==> src/rtl/clk_enable_gen.sv <==
// Multi-channel NCO clock-enable generator: each channel emits one-cycle enable
// pulses at refclk*inc/2^ACC_W; a common sync strobe phase-aligns all channels.
//
// state       | meaning
// ST_UNLOCKED | cadence recently disturbed (run low, sync, or config write); counting down
// ST_LOCKED   | LOCK_CYCLES undisturbed run cycles elapsed; cadence stable
module clk_enable_gen #(
   parameter  int CHANNELS    = 6,
   parameter  int ACC_W       = 32,
   parameter  int LOCK_CYCLES = 1024,
   localparam int SEL_W       = (CHANNELS > 1) ? $clog2(CHANNELS) : 1
) (
   input  logic                refclk,
   input  logic                rst,
   input  logic                run,
   input  logic                sync,
   input  logic                cfg_we,
   input  logic [SEL_W-1:0]    cfg_sel,
   input  logic [ACC_W-1:0]    cfg_inc,
   input  logic [ACC_W-1:0]    cfg_phase,
   output logic [CHANNELS-1:0] ce_out,
   output logic                locked
);

   localparam int CNT_W = (LOCK_CYCLES > 1) ? $clog2(LOCK_CYCLES) : 1;
   localparam logic [CNT_W-1:0] CNT_LOAD = CNT_W'(LOCK_CYCLES - 1);

   typedef enum logic {
      ST_UNLOCKED,
      ST_LOCKED
   } lock_state_t;

   logic [ACC_W-1:0]    inc_q   [CHANNELS];
   logic [ACC_W-1:0]    phase_q [CHANNELS];
   logic [ACC_W-1:0]    acc_q   [CHANNELS];
   logic [ACC_W:0]      sum     [CHANNELS];
   logic [CHANNELS-1:0] wr_hit;
   logic                disturb;

   lock_state_t         state_q, state_nxt;
   logic [CNT_W-1:0]    cnt_q, cnt_nxt;

   // Out-of-range selects match no channel, so they neither write nor disturb lock.
   always_comb begin
      wr_hit = '0;
      for (int i = 0; i < CHANNELS; i++) begin
         wr_hit[i] = cfg_we && (cfg_sel == SEL_W'(i));
         sum[i]    = {1'b0, acc_q[i]} + {1'b0, inc_q[i]};
      end
   end

   always_ff @(posedge refclk) begin
      if (rst) begin
         for (int i = 0; i < CHANNELS; i++) begin
            inc_q[i]   <= '0;
            phase_q[i] <= '0;
            acc_q[i]   <= '0;
         end
         ce_out <= '0;
      end else begin
         for (int i = 0; i < CHANNELS; i++) begin
            if (wr_hit[i]) begin
               inc_q[i]   <= cfg_inc;
               phase_q[i] <= cfg_phase;
            end
            // A phase written alongside sync is loaded straight into the accumulator.
            if (sync) begin
               acc_q[i]  <= wr_hit[i] ? cfg_phase : phase_q[i];
               ce_out[i] <= 1'b0;
            end else if (run) begin
               acc_q[i]  <= sum[i][ACC_W-1:0];
               ce_out[i] <= sum[i][ACC_W];
            end else begin
               ce_out[i] <= 1'b0;
            end
         end
      end
   end

   assign disturb = !run || sync || (|wr_hit);

   always_ff @(posedge refclk) begin
      if (rst) begin
         state_q <= ST_UNLOCKED;
         cnt_q   <= CNT_LOAD;
      end else begin
         state_q <= state_nxt;
         cnt_q   <= cnt_nxt;
      end
   end

   always_comb begin
      state_nxt = state_q;
      cnt_nxt   = cnt_q;
      if (disturb) begin
         state_nxt = ST_UNLOCKED;
         cnt_nxt   = CNT_LOAD;
      end else begin
         case (state_q)
            ST_UNLOCKED: begin
               if (cnt_q == '0) state_nxt = ST_LOCKED;
               else             cnt_nxt   = cnt_q - 1'b1;
            end
            default: state_nxt = ST_LOCKED;
         endcase
      end
   end

   assign locked = (state_q == ST_LOCKED);

endmodule

==> config.mk <==
export PLATFORM = ihp-sg13g2
export DESIGN_NAME = clk_enable_gen
export DESIGN_NICKNAME = d
export VERILOG_FILES = /design/src/rtl/clk_enable_gen.sv
export SDC_FILE = /design/constraint.sdc
export NUM_CORES = 1
export LEC_CHECK = 0
export BUFFER_PORTS_ARGS = -buffer_cell sg13g2_buf_2
export CAP_MARGIN = 20
export CORE_MARGIN = 30
export CORE_UTILIZATION = 35
export CTS_CLUSTER_DIAMETER = 150
export CTS_CLUSTER_SIZE = 6
export DETAILED_ROUTE_END_ITERATION = 6
export GPL_ROUTABILITY_DRIVEN = 0
export GPL_TIMING_DRIVEN = 0
export HOLD_SLACK_MARGIN = 0.02
export PLACE_DENSITY_LB_ADDON = 0.15
export REMOVE_ABC_BUFFERS = 1
export SKIP_CTS_REPAIR_TIMING = 1
export SYNTH_ARGS = -nofsm -noshare
export SYNTH_HDL_FRONTEND = slang
export SYNTH_SLANG_ARGS = --single-unit
==> constraint.sdc <==
create_clock -name refclk -period 2.8 [get_ports refclk]
set_input_delay 0.56 -clock refclk [delete_from_list [all_inputs] [get_ports refclk]]
set_output_delay 0.56 -clock refclk [all_outputs]
set_load 0.02 [all_outputs]
[Word-level counts from Yosys, hierarchy flattened]
Memories as Yosys holds them, arrays and structs flattened.
Cells that the tools add are included.
Word-level totals
  flip-flop bits (word level): 17
  RAM bits: 576
  input bits: 72
  logic and storage cells: 119
  memories: 3
Cells by class
  $add $sub $neg: 7
  equal/unequal tests: 5
  multiplexer cells: 59
  bitwise operators: 27
  reductions and logical operators: 15
Memories
  acc_q: words 6, bits a word 32, rd ports 6, clocked after Yosys merged registers in 0, write ports 6, RTL line 35  | logic [ACC_W-1:0] acc_q [CHANNELS];
  inc_q: words 6, bits a word 32, rd ports 6, clocked after Yosys merged registers in 0, write ports 6, RTL line 33  | logic [ACC_W-1:0] inc_q [CHANNELS];
  phase_q: words 6, bits a word 32, rd ports 6, clocked after Yosys merged registers in 0, write ports 6, RTL line 34  | logic [ACC_W-1:0] phase_q [CHANNELS];
Operators with widths (number)
  $mux W32: 30
  $add A32 B32 Y33: 6
  $mux W1: 29
  $or A1 B1 Y1: 24
  $logic_not A10 Y1: 1
  $sub A10 B1 Y10 const B: 1
  $eq A3 B2 Y1 const B: 2
  $eq A3 B3 Y1 const B: 2
  $logic_and A1 B1 Y1: 6
  $reduce_or A6 Y1: 1
  $eq A3 B1 Y1 const B: 1
  $logic_not A3 Y1: 1
  $not A1 Y1: 3
  $reduce_or A3 Y1: 1
  $logic_or A1 B1 Y1: 2
  $reduce_and A2 Y1: 1
  $reduce_or A2 Y1: 1
  $logic_not A1 Y1: 1

[Depth between registers and ports, before layout]
Gate-level depths: netlist of run 1.
  word-level depth: 6
  gate-level depth with buffers: 26
  gate-level depth less buffers: 18

[Worst setup path before layout of run 1]
OpenSTA, ideal clock, no wires.
  kind: register to register
  start point: memory inc_q[5][1]
  end point: memory acc_q[5][30]
  library setup time: 0.121 ns
  arrival: 2.816 ns
  data required time: 2.679 ns
  setup slack: -0.137 ns
  stages on the path, launching flop included: 27
  clock period less this slack: 2.937 ns
  cells stage by stage: dfrbpq_1 buf_8 a22oi_1 or3_1 buf_4 a221oi_1 buf_2 nand4_1 and4_1 buf_4 a21o_2 a221oi_1 buf_2 nand3_1 nand4_1 buf_4 a22oi_1 buf_4 nor4_1 o21ai_1 buf_4 nand3_1 nand4_1 nor3_2 xor2_1 nand4_1 nand3b_1
RTL lines (RTL line)
  start, declared: 33
  end, declared: 35

==> summary.txt, run 1 <==
Detailed routing
  • Via density: 5.72
  • Post-Route WL: 152000 um
  • DRC errors left: 0
  • Detail Route Antenna Nets: 0
  • WL/cell: 29.7 um
  • Via count: 29400
  • DR iter-0 viols: 1389
  • DRT Pass-1 Iters: 5

Finish
  • Final Util: 0.410
  • Nets@finish: 5189
  • Share of cells above drive strength 1: 0.0692
  • Area growth syn-to-layout: 16.4%
  • Most frequent cells in the layout: nand2_1 (1091), tiehi (593), dfrbpq_1 (572)
  • Most common cell after layout, fill and taps aside: nand2_1

Synthesis
  • Warnings from Yosys: 1
  • Post-synth top area cell: dfrbpq_1
  • Synth unique cells: 33
  • Compound-cell area share of the yosys netlist: 0.144
  • Top_reg_cell synth: dfrbpq_1
  • Share of the synthesized area in the top cell type: 0.460
  • Main combinational cell family by area after synthesis: simple AND/OR/NAND/NOR gates
  • Mapped cell area: 63200 sq um
  • Simple-Gate Fraction of Synth Area: 0.226
  • Mean Syn Cell Area: 14.1 sq um
  • Synthesized flop and latch total: 593
  • Seq/Total Area, Yosys: 0.460
  • Mux share of post-synthesis cell area: 0.00316
  • Gate Count Post-Synth: 4469
  • Xor/xnor share of the synthesized area: 0.0795
  • Synth top area cells: dfrbpq_1 (46%), nand2_1 (13%), a21oi_1 (7.3%), buf_1 (6.3%), xnor2_1 (5.8%)

Status
  • Outcome: finished with violations
  • Failing checks: max-fanout violations, negative setup slack

Power
  • Power per cell area: 305 nW/um^2
  • Seq pwr share: 0.526
  • VDD IR max: 10.8 mV
  • Cell-internal power: 18.6 mW
  • Switching Fraction: 0.170
  • Combinational share of power: 0.041
  • Clock power share: 0.434
  • Sw Pwr: 3.81 mW
  • P_leak: 6930 nW
  • Total Power: 22.4 mW

Timing
  • Pins over their fanout limit: 1
  • Max-slew violation count: 0
  • Skew final: 0.0108 ns
  • RSZ-0062 raised after global routing: true
  • Period minus WS final: 3.27 ns
  • Final Hold Fails: 0
  • Worst slew pin tran: 0.591 ns
  • Fmax: 305 MHz
  • # setup viols final: 38
  • Final WS setup: -0.474 ns
  • Final period utilization: 1.17
  • Slew headroom: 0.764

Clocking
  • Clock sinks: 593
  • CTS H-tree depth: 4
  • CTS buffer count: 116
  • CTS tree: built
  • Longest Clk Path Bufs: 3
  • Register clock-pin slew on the reported worst setup and hold paths: 0.02 ns
  • Root buffer cell: buf_16
  • Worst-Skew Late Latency: 0.36 ns

Floorplan
  • Placement Rows: 112
  • Die Wd: 485 um
  • Die Ht: 485 um
  • Initial core utilization: 0.352
  • I/O Pins: 79
  • Core area: 180000 sq um
  • Total Die Area: 235000 sq um
  • Tapcells: 0

Worst setup path
  • Critical Path Start Type: flip-flop
  • Worst-path fanout max: 5
  • CP Capture Type: flip-flop
  • WS Path Type: reg -> reg
  • Worst EP required: 3.03 ns
  • Crit path DAT: 3.50 ns

Placed design
  • I/O Buffers: 78
  • HPWL after DPL: 116000 um

Flow run
  • Max cap viols: 0

Min path
  • Worst Hold Class: reg -> reg

GRT
  • Total congestion overflow: 0
  • Total GRT Usage: 0.0822
  • First-pass GRT wire length: 221000 um
  • Pin count of the biggest net entering global routing: 17
  • Vias in the first global route: 28700
  • Initial antenna violation count: 4
==> kinds of logic (layout without fill, tap and decap cells) <==
family	after synthesis	count (layout)
compound gates	933	933
xor+xnor	346	346
buf+inv	796	864
flops	593	593
mux	11	11
other cells	1	595
simple gates	1789	1789
==> registers in the layout, indices dropped and copies added (netlist names) <==
signal   flops
locked       1
inc_q      192
acc_q      192
cnt_q       10
phase_q    192
ce_out       6
==> final cells by class <==
type                    count  area (sq um)
diodes                      2          10.9
clock buffers             129          5850
clock inverters             1          5.44
fillers                 11300        106000
inverters                 218          1190
multi-input cells        3079         29000
flip-flops and latches    593         29100
tie cells                 593          4300
repair buffers            516          4150
==> per-layer routing <==
| metal | global-route usage | wire length (um) | share of wire | vias to the layer above |
|---|---|---|---|---|
| Metal5 | 0 | 64 | 0.00042 | - |
| Metal1 | - | - | - | 15600 |
| Metal2 | 0.190 | 77500 | 0.51 | 13300 |
| Metal3 | 0.142 | 71500 | 0.47 | 421 |
| Metal4 | 0.000701 | 3290 | 0.022 | 8 |
==> critical path: stages (launching register included) <==
cell and delay (ns):
dfrbpq_2 0.20, a22oi_1 0.08, or3_1 0.19, a221oi_1 0.17, buf_2 0.14, nand4_1 0.16, and4_1 0.15, a21o_2 0.16
a221oi_1 0.15, buf_2 0.13, nand3_1 0.11, nand4_1 0.07, buf_4 0.11, a22oi_1 0.08, buf_4 0.12, nor4_2 0.13
o21ai_1 0.12, buf_8 0.10, nand3_1 0.05, nand4_1 0.12, buf_2 0.11, nor3_2 0.15, xor2_1 0.16, a21oi_1 0.08
nand3b_1 0.11
==> synth_stat cells (36+ instances only) <==
library cell  number
a21oi_1          511
a22oi_1          176
and2_1            66
buf_1            551
dfrbpq_1         593
inv_1            218
nand2_1         1100
nand2b_1          37
nand3_1           84
nor2_1           209
nor2b_1           36
nor3_1            56
o21ai_1          175
or2_1             72
xnor2_1          252
xor2_1            94
==> path summary, 6_finish.rpt <==
check                     start            end  slack, ns  depth (start not counted)
setup / recovery    inc_q[5][1]   acc_q[5][30]      -0.47                         24
hold reg to reg   phase_q[2][1]  phase_q[2][1]       0.30                          2
setup reg to reg    inc_q[5][1]   acc_q[5][30]      -0.47                         24
hold / removal    phase_q[2][1]  phase_q[2][1]       0.30                          2
==> stage by stage <==
step                hold WS [ns]  worst slack, ns  std cells  TNS [ns]  cell area [sq um]
floorplan                  0.274            -2.36       4483   -237.14              63100
global placement           0.291           -14.67       4561  -2869.65              63800
detailed placement         0.295            -1.68       4880    -94.55              66100
CTS                        0.302            -1.72       5010    -58.31              72000
global route               0.314           -0.716       5129    -21.34              73600
finish                     0.300           -0.474       5131     -8.11              73600
==> power groups by stage <==
| stage | combinational (mW) | sequential [mW] | clock [mW] |
|---|---|---|---|
| floorplan | 0.409 | 11.9 | 0 |
| global placement | 0.848 | 11.9 | 0 |
| detailed placement | 0.903 | 11.9 | 0 |
| CTS | 0.906 | 11.8 | 9.80 |
| global route | 1.04 | 11.8 | 10.1 |
| finish | 0.910 | 11.8 | 9.73 |
Note: power is estimated with default switching activity, not from simulation.
==> run 2: changes to the inputs <==
Settings changed: BUFFER_PORTS_ARGS -buffer_cell sg13g2_buf_2 to unset, CORE_ASPECT_RATIO set to 0.6, DONT_BUFFER_PORTS set to 1, MAX_ROUTING_LAYER set to Metal4.
==> run 2 against run 1 <==
Compared with the run above:
- the flow still finishes with violations (max-fanout violations, negative setup slack)
- register-to-register slack improved by 0.05 ns
- wire length fell by 6.8%
- sequential power barely moved
- first-iteration DRC count fell by 12%
- cell count fell by 4.3%
==> summary.txt, run 2 (synthesis results as in run 1) <==
Status
  • Outcome: finished with violations
  • Failing checks: max-fanout violations, negative setup slack

Detailed routing
  • WL/cell: 28.9 um (-2.6%)
  • DRT Pass-1 Iters: 4 (-1)
  • Via density: 5.76 (+0.66%)
  • Detail Route Antenna Nets: 0 (unchanged)
  • Post-Route WL: 142000 um (-6.8%)
  • Via count: 28300 (-3.7%)
  • DRC errors left: 0 (unchanged)
  • DR iter-0 viols: 1216 (-12%)

Worst setup path
  • Critical Path Slowest Stage Cell: dfrbpq_1
  • Worst-path fanout max: 6 (+1)
  • Worst path max stage delay: 0.20 ns (about the same)
  • CP Capture Type: flip-flop
  • Crit path DAT: 3.46 ns (-0.04 ns)
  • Crit-path cells: a22oi_1 -> or3_1 -> a221oi_1 -> buf_2 -> nand4_1 -> and4_1 -> a21o_2 -> a221oi_1 -> buf_2 -> nand3_1 -> nand4_1 -> buf_4 -> a22oi_1 -> nor4_2 -> o21ai_1 -> buf_4 -> nand3_1 -> nand4_1 -> nor3_2 -> buf_2 -> o21ai_1 -> a21o_1 -> a21oi_2
  • Worst EP required: 3.04 ns (about the same)
  • Critical Path Start Type: flip-flop
  • WS Path Type: reg -> reg

Finish
  • Register area: 29100 sq um (about the same)
  • Most common cell after layout, fill and taps aside: nand2_1
  • Area growth syn-to-layout: 13.3%
  • Share of cells above drive strength 1: 0.0477 (-0.0215)
  • Multi-input gate area: 28900 sq um (-0.38%)
  • Fillers: 11300 (-0.61%)
  • Most frequent cells in the layout: nand2_1 (1095), tiehi (593), dfrbpq_1 (568)
  • Largest regs: acc_q: 192 flops, inc_q: 192 flops, phase_q: 192 flops
  • Nets@finish: 4963 (-4.4%)
  • Post-route cell area: 71600 sq um (-2.7%)

Floorplan
  • Tapcells: 0 (unchanged)
  • Initial core utilization: 0.351 (-0.00123)
  • I/O Pins: 79 (unchanged)
  • Die Wd: 609 um (+25%)
  • Die Ht: 389 um (-20%)
  • Placement Rows: 87 (-22%)
  • Total Die Area: 237000 sq um (+0.71%)
  • Core area: 180000 sq um (+0.35%)

Timing
  • # setup viols final: 22 (-42%)
  • Max-slew violation count: 0 (unchanged)
  • Worst slew pin tran: 1.11 ns (+0.521 ns)
  • Pins over their fanout limit: 1 (unchanged)
  • Slew headroom: 0.557 (-0.208)
  • RSZ-0062 raised after global routing: true
  • Final period utilization: 1.15 (-0.0183)
  • Period minus WS final: 3.22 ns (-0.0511 ns)
  • Final WS setup: -0.423 ns (+0.0511 ns)
  • Skew final: 0.0270 ns (+0.0162 ns)
  • Final Hold Fails: 0 (unchanged)
  • Fmax: 310 MHz (+1.6%)

GRT
  • Total congestion overflow: 0 (unchanged)
  • First-pass GRT wire length: 208000 um (-5.9%)
  • Total GRT Usage: 0.104 (+0.0219)
  • Initial antenna violation count: 3 (-1)
  • Vias in the first global route: 28500 (-0.88%)
  • Pin count of the biggest net entering global routing: 415 (+398)

Clocking
  • Longest Clk Path Bufs: 3 (unchanged)
  • Root buffer cell: buf_16
  • CTS tree: built
  • CTS buffer count: 116 (unchanged)
  • Worst-Skew Late Latency: 0.37 ns (about the same)
  • Register clock-pin slew on the reported worst setup and hold paths: 0.02 ns (about the same)
  • CTS H-tree depth: 4 (unchanged)
  • Clock sinks: 593 (unchanged)

Power
  • Seq pwr share: 0.534 (+0.008)
  • Cell-internal power: 18.6 mW (-0.28%)
  • Power per cell area: 308 nW/um^2 (+1.1%)
  • Sw Pwr: 3.51 mW (-8.0%)
  • Switching Fraction: 0.159 (-0.0111)
  • VDD IR max: 29.5 mV (+170%)
  • Total Power: 22.1 mW (-1.6%)
  • Combinational share of power: 0.026 (-0.015)
  • Clock power share: 0.439 (+0.005)
  • P_leak: 7110 nW (+2.6%)

Min path
  • Worst Hold Class: in -> reg

Placed design
  • HPWL after DPL: 100000 um (-13%)
  • Placed Area: 64300 sq um (-2.7%)
  • I/O Buffers: 0 (-100%)

Flow run
  • Max cap viols: 0 (unchanged)
run 2: cell types whose count changed in the layout (fill, tap and decap cells not counted), sizes merged:
cell	before	now
antennanp	2	6
buf	645	419
run 2: power by group through the flow:
stage / logic (mW) / registers [mW] / clock network (mW)
after floorplan: 0.409 / 11.9 / 0
after global placement: 0.542 / 11.9 / 0
after detailed placement: 0.565 / 11.9 / 0
after CTS: 0.568 / 11.8 / 9.80
after global routing: 0.672 / 11.8 / 10.1
final: 0.582 / 11.8 / 9.70
run 2: metal layers:
metal | global-route usage | vias up | wire length [um]
Metal5 | - | - | 0
Metal3 | 0.152 | 273 | 76600
Metal4 | 0.000898 | 0 | 2250
Metal1 | - | 15100 | -
Metal2 | 0.148 | 12900 | 63200
run 2: layout make-up:
class	instances	share of cell area
Sequential cell	593	0.406
Antenna cell	6	0.000456
Inverter	218	0.0166
Clock inverter	1	0.0000760
Multi-Input combinational cell	3079	0.403
Clock buffer	129	0.0818
Tie cell	593	0.0601
Timing Repair Buffer	290	0.0313
run 2: worst paths after layout:
check	from	end	slack (ns)	depth (start not counted)
worst max-delay path	acc_q[5][0]	ce_out[5]	-0.42	23
worst min-delay path	cfg_inc[31]	inc_q[0][31]	0.30	2
worst max register to register	acc_q[5][0]	ce_out[5]	-0.42	23
worst min register to register	phase_q[2][1]	phase_q[2][1]	0.30	2
run 2: critical path: cells and delay by family (launching register included):
kind	cells	cell delay, ns
AND/OR/NAND/NOR	9	1.27
buffers and inverters	5	0.58
flip-flops	1	0.20
AO/OA/AOI/OAI	9	1.04
run 2: per-stage QoR:
stage          hold WS [ns]  setup WS (ns)  TNS (ns)  utilization  instances
2_1_floorplan         0.274          -2.36   -237.14            -       4483
3_3_place_gp          0.291         -10.69  -1794.13        0.350       4483
3_5_place_dp          0.295          -1.13    -37.76        0.357       4650
4_1_cts               0.204         -0.809    -23.40        0.389       4780
5_1_grt               0.180         -0.611     -9.87        0.397       4909
6_report              0.297         -0.423     -3.48        0.397       4909
==> run 3: changes to the inputs <==
Settings changed: SKIP_LAST_GASP set to 1.
==> run 3 against run 2 <==
Compared with the run above:
- the run still ends with max-fanout violations, negative setup slack unresolved
- sequential power hardly changed
- wire length is essentially flat
- maximum frequency hardly changed
- via count is essentially flat
- die area stayed put
- sequential share of layout area about the same
- critical path depth stayed put
- clock-buffer cell count unchanged
- non-clock buffer count unchanged
- power barely moved
- sequential cell count is the same
- clock power hardly changed
- highest routed layer unchanged
==> summary.txt, run 3 (synthesis results as in run 1) <==
Timing
  • Final WS setup: -0.422 ns (+0.00139 ns)
  • Slew headroom: 0.557 (about the same)
  • # setup viols final: 22 (unchanged)
  • Max-slew violation count: 0 (unchanged)
  • Final Hold Fails: 0 (unchanged)
  • Final period utilization: 1.15 (about the same)
  • Period minus WS final: 3.22 ns (-0.00139 ns)
  • Pins over their fanout limit: 1 (unchanged)
  • Worst slew pin tran: 1.11 ns (-0.000278 ns)
  • Fin Hold WS: 0.297 ns (+0.00000500 ns)
  • Fmax: 310 MHz (about the same)
  • RSZ-0062 raised after global routing: true
  • Skew final: 0.0270 ns (unchanged)

Min path
  • Worst Hold Class: in -> reg

GRT
  • Total GRT Usage: 0.104 (unchanged)
  • Gr busiest metal: Metal3
  • Total congestion overflow: 0 (unchanged)
  • Initial antenna violation count: 3 (unchanged)
  • GR Layer Usage Metal3: 0.152 (unchanged)
  • Metal4 usage: 0.000898 (unchanged)
  • GR Metal2 Demand/Resource: 0.148 (unchanged)
  • Vias in the first global route: 28500 (unchanged)
  • Pin count of the biggest net entering global routing: 415 (unchanged)
  • First-pass GRT wire length: 208000 um (unchanged)

Finish
  • Multi-input gate area: 28900 sq um (unchanged)
  • Most frequent cells in the layout: nand2_1 (1095), tiehi (593), dfrbpq_1 (568)
  • Post-route cell area: 71600 sq um (about the same)
  • Final Util: 0.397 (about the same)
  • Nets@finish: 4963 (unchanged)
  • Fillers: 11300 (+0.0089%)
  • Largest regs: acc_q: 192 flops, inc_q: 192 flops, phase_q: 192 flops
  • Share of cells above drive strength 1: 0.0475 (-0.000204)
  • Register area: 29100 sq um (unchanged)
  • Area growth syn-to-layout: 13.3% (about the same)
  • Most common cell after layout, fill and taps aside: nand2_1

Worst setup path
  • Worst EP required: 3.04 ns (about the same)
  • CP Capture Type: flip-flop
  • Critical Path Start Type: flip-flop
  • Worst-path fanout max: 6 (unchanged)
  • WS Path Type: reg -> reg
  • Crit path DAT: 3.46 ns (about the same)

Status
  • Failing checks: max-fanout violations, negative setup slack
  • Outcome: finished with violations

Detailed routing
  • DR iter-0 viols: 1213 (-0.25%)
  • Via density: 5.76 (about the same)
  • Post-Route WL: 142000 um (about the same)
  • Detail Route Antenna Nets: 0 (unchanged)
  • DR WL Metal3: 76600 um (about the same)
  • DRC errors left: 0 (unchanged)
  • WL Metal4: 2220 um (-1.4%)
  • WL Metal2: 63200 um (about the same)
  • DRT Pass-1 Iters: 4 (unchanged)
  • Via count: 28300 (-0.018%)
  • WL/cell: 28.9 um (about the same)

Floorplan
  • Total Die Area: 237000 sq um (unchanged)
  • Die Wd: 609 um (unchanged)
  • Core area: 180000 sq um (unchanged)
  • Tapcells: 0 (unchanged)
  • Initial core utilization: 0.351 (unchanged)
  • Placement Rows: 87 (unchanged)
  • I/O Pins: 79 (unchanged)
  • Die Ht: 389 um (unchanged)

Flow run
  • Max cap viols: 0 (unchanged)

Clocking
  • Root buffer cell: buf_16
  • Longest Clk Path Bufs: 3 (unchanged)
  • Clock sinks: 593 (unchanged)
  • Register clock-pin slew on the reported worst setup and hold paths: 0.02 ns (about the same)
  • CTS tree: built
  • CTS H-tree depth: 4 (unchanged)
  • Worst-Skew Late Latency: 0.37 ns (about the same)
  • CTS buffer count: 116 (unchanged)

Power
  • Power per cell area: 308 nW/um^2 (about the same)
  • P_leak: 7110 nW (about the same)
  • VDD IR max: 29.5 mV (unchanged)

Placed design
  • Placed Area: 64300 sq um (unchanged)
  • I/O Buffers: 0 (unchanged)
  • HPWL after DPL: 100000 um (unchanged)
## run 3: cell types whose count changed in the layout (fill, tap and decap cells not counted)
cell and delta:
buf_2 -1, buf_1 +1
## run 3: worst max-delay path: stages (launching register included)
cell and delay (ns):
dfrbpq_1 0.20, a22oi_1 0.08, or3_1 0.19, a221oi_1 0.15
buf_2 0.12, nand4_1 0.14, and4_1 0.15, a21o_2 0.16
a221oi_1 0.14, buf_2 0.13, nand3_1 0.11, nand4_1 0.07
buf_4 0.11, a22oi_1 0.16, nor4_2 0.18, o21ai_1 0.09
buf_4 0.10, nand3_1 0.05, nand4_1 0.20, nor3_2 0.17
buf_2 0.12, o21ai_1 0.06, a21o_1 0.15, a21oi_2 0.06
## run 3: report_power, final
| part | total, mW | switching [mW] | internal [mW] |
|---|---|---|---|
| logic | 0.582 | 0.386 | 0.196 |
| registers | 11.8 | 0.0987 | 11.7 |
| clock network | 9.70 | 3.02 | 6.67 |
## run 3: per-stage QoR
step | TNS [ns] | instances | worst slack (ns) | total power [mW]
after detailed placement | -37.76 | 4650 | -1.13 | 12.4
after CTS | -23.40 | 4780 | -0.809 | 22.2
after floorplan | -237.14 | 4483 | -2.36 | 12.3
final | -3.48 | 4909 | -0.422 | 22.1
after global placement | -1794.13 | 4483 | -10.69 | 12.4
after global routing | -9.90 | 4909 | -0.611 | 22.6
## run 3: metal layers
metal   share of wire  up-vias
Metal4          0.016        0
Metal1              -    15100
Metal5              0        -
Metal3           0.54      271
Metal2           0.44    12900
## run 3: final timing paths
path,start,endpoint,slack (ns),cells after the start
setup reg to reg,acc_q[5][0],ce_out[5],-0.42,23
hold / removal,cfg_inc[31],inc_q[0][31],0.30,2
setup / recovery,acc_q[5][0],ce_out[5],-0.42,23
hold reg to reg,phase_q[2][1],phase_q[2][1],0.30,2
## run 3: cell type report
cell class | count | share of cell area
Sequential cell | 593 | 0.407
Multi-Input combinational cell | 3079 | 0.403
Clock buffer | 129 | 0.0818
Tie cell | 593 | 0.0601
Timing Repair Buffer | 290 | 0.0313
Inverter | 218 | 0.0166
Antenna cell | 6 | 0.000456
Clock inverter | 1 | 0.0000760
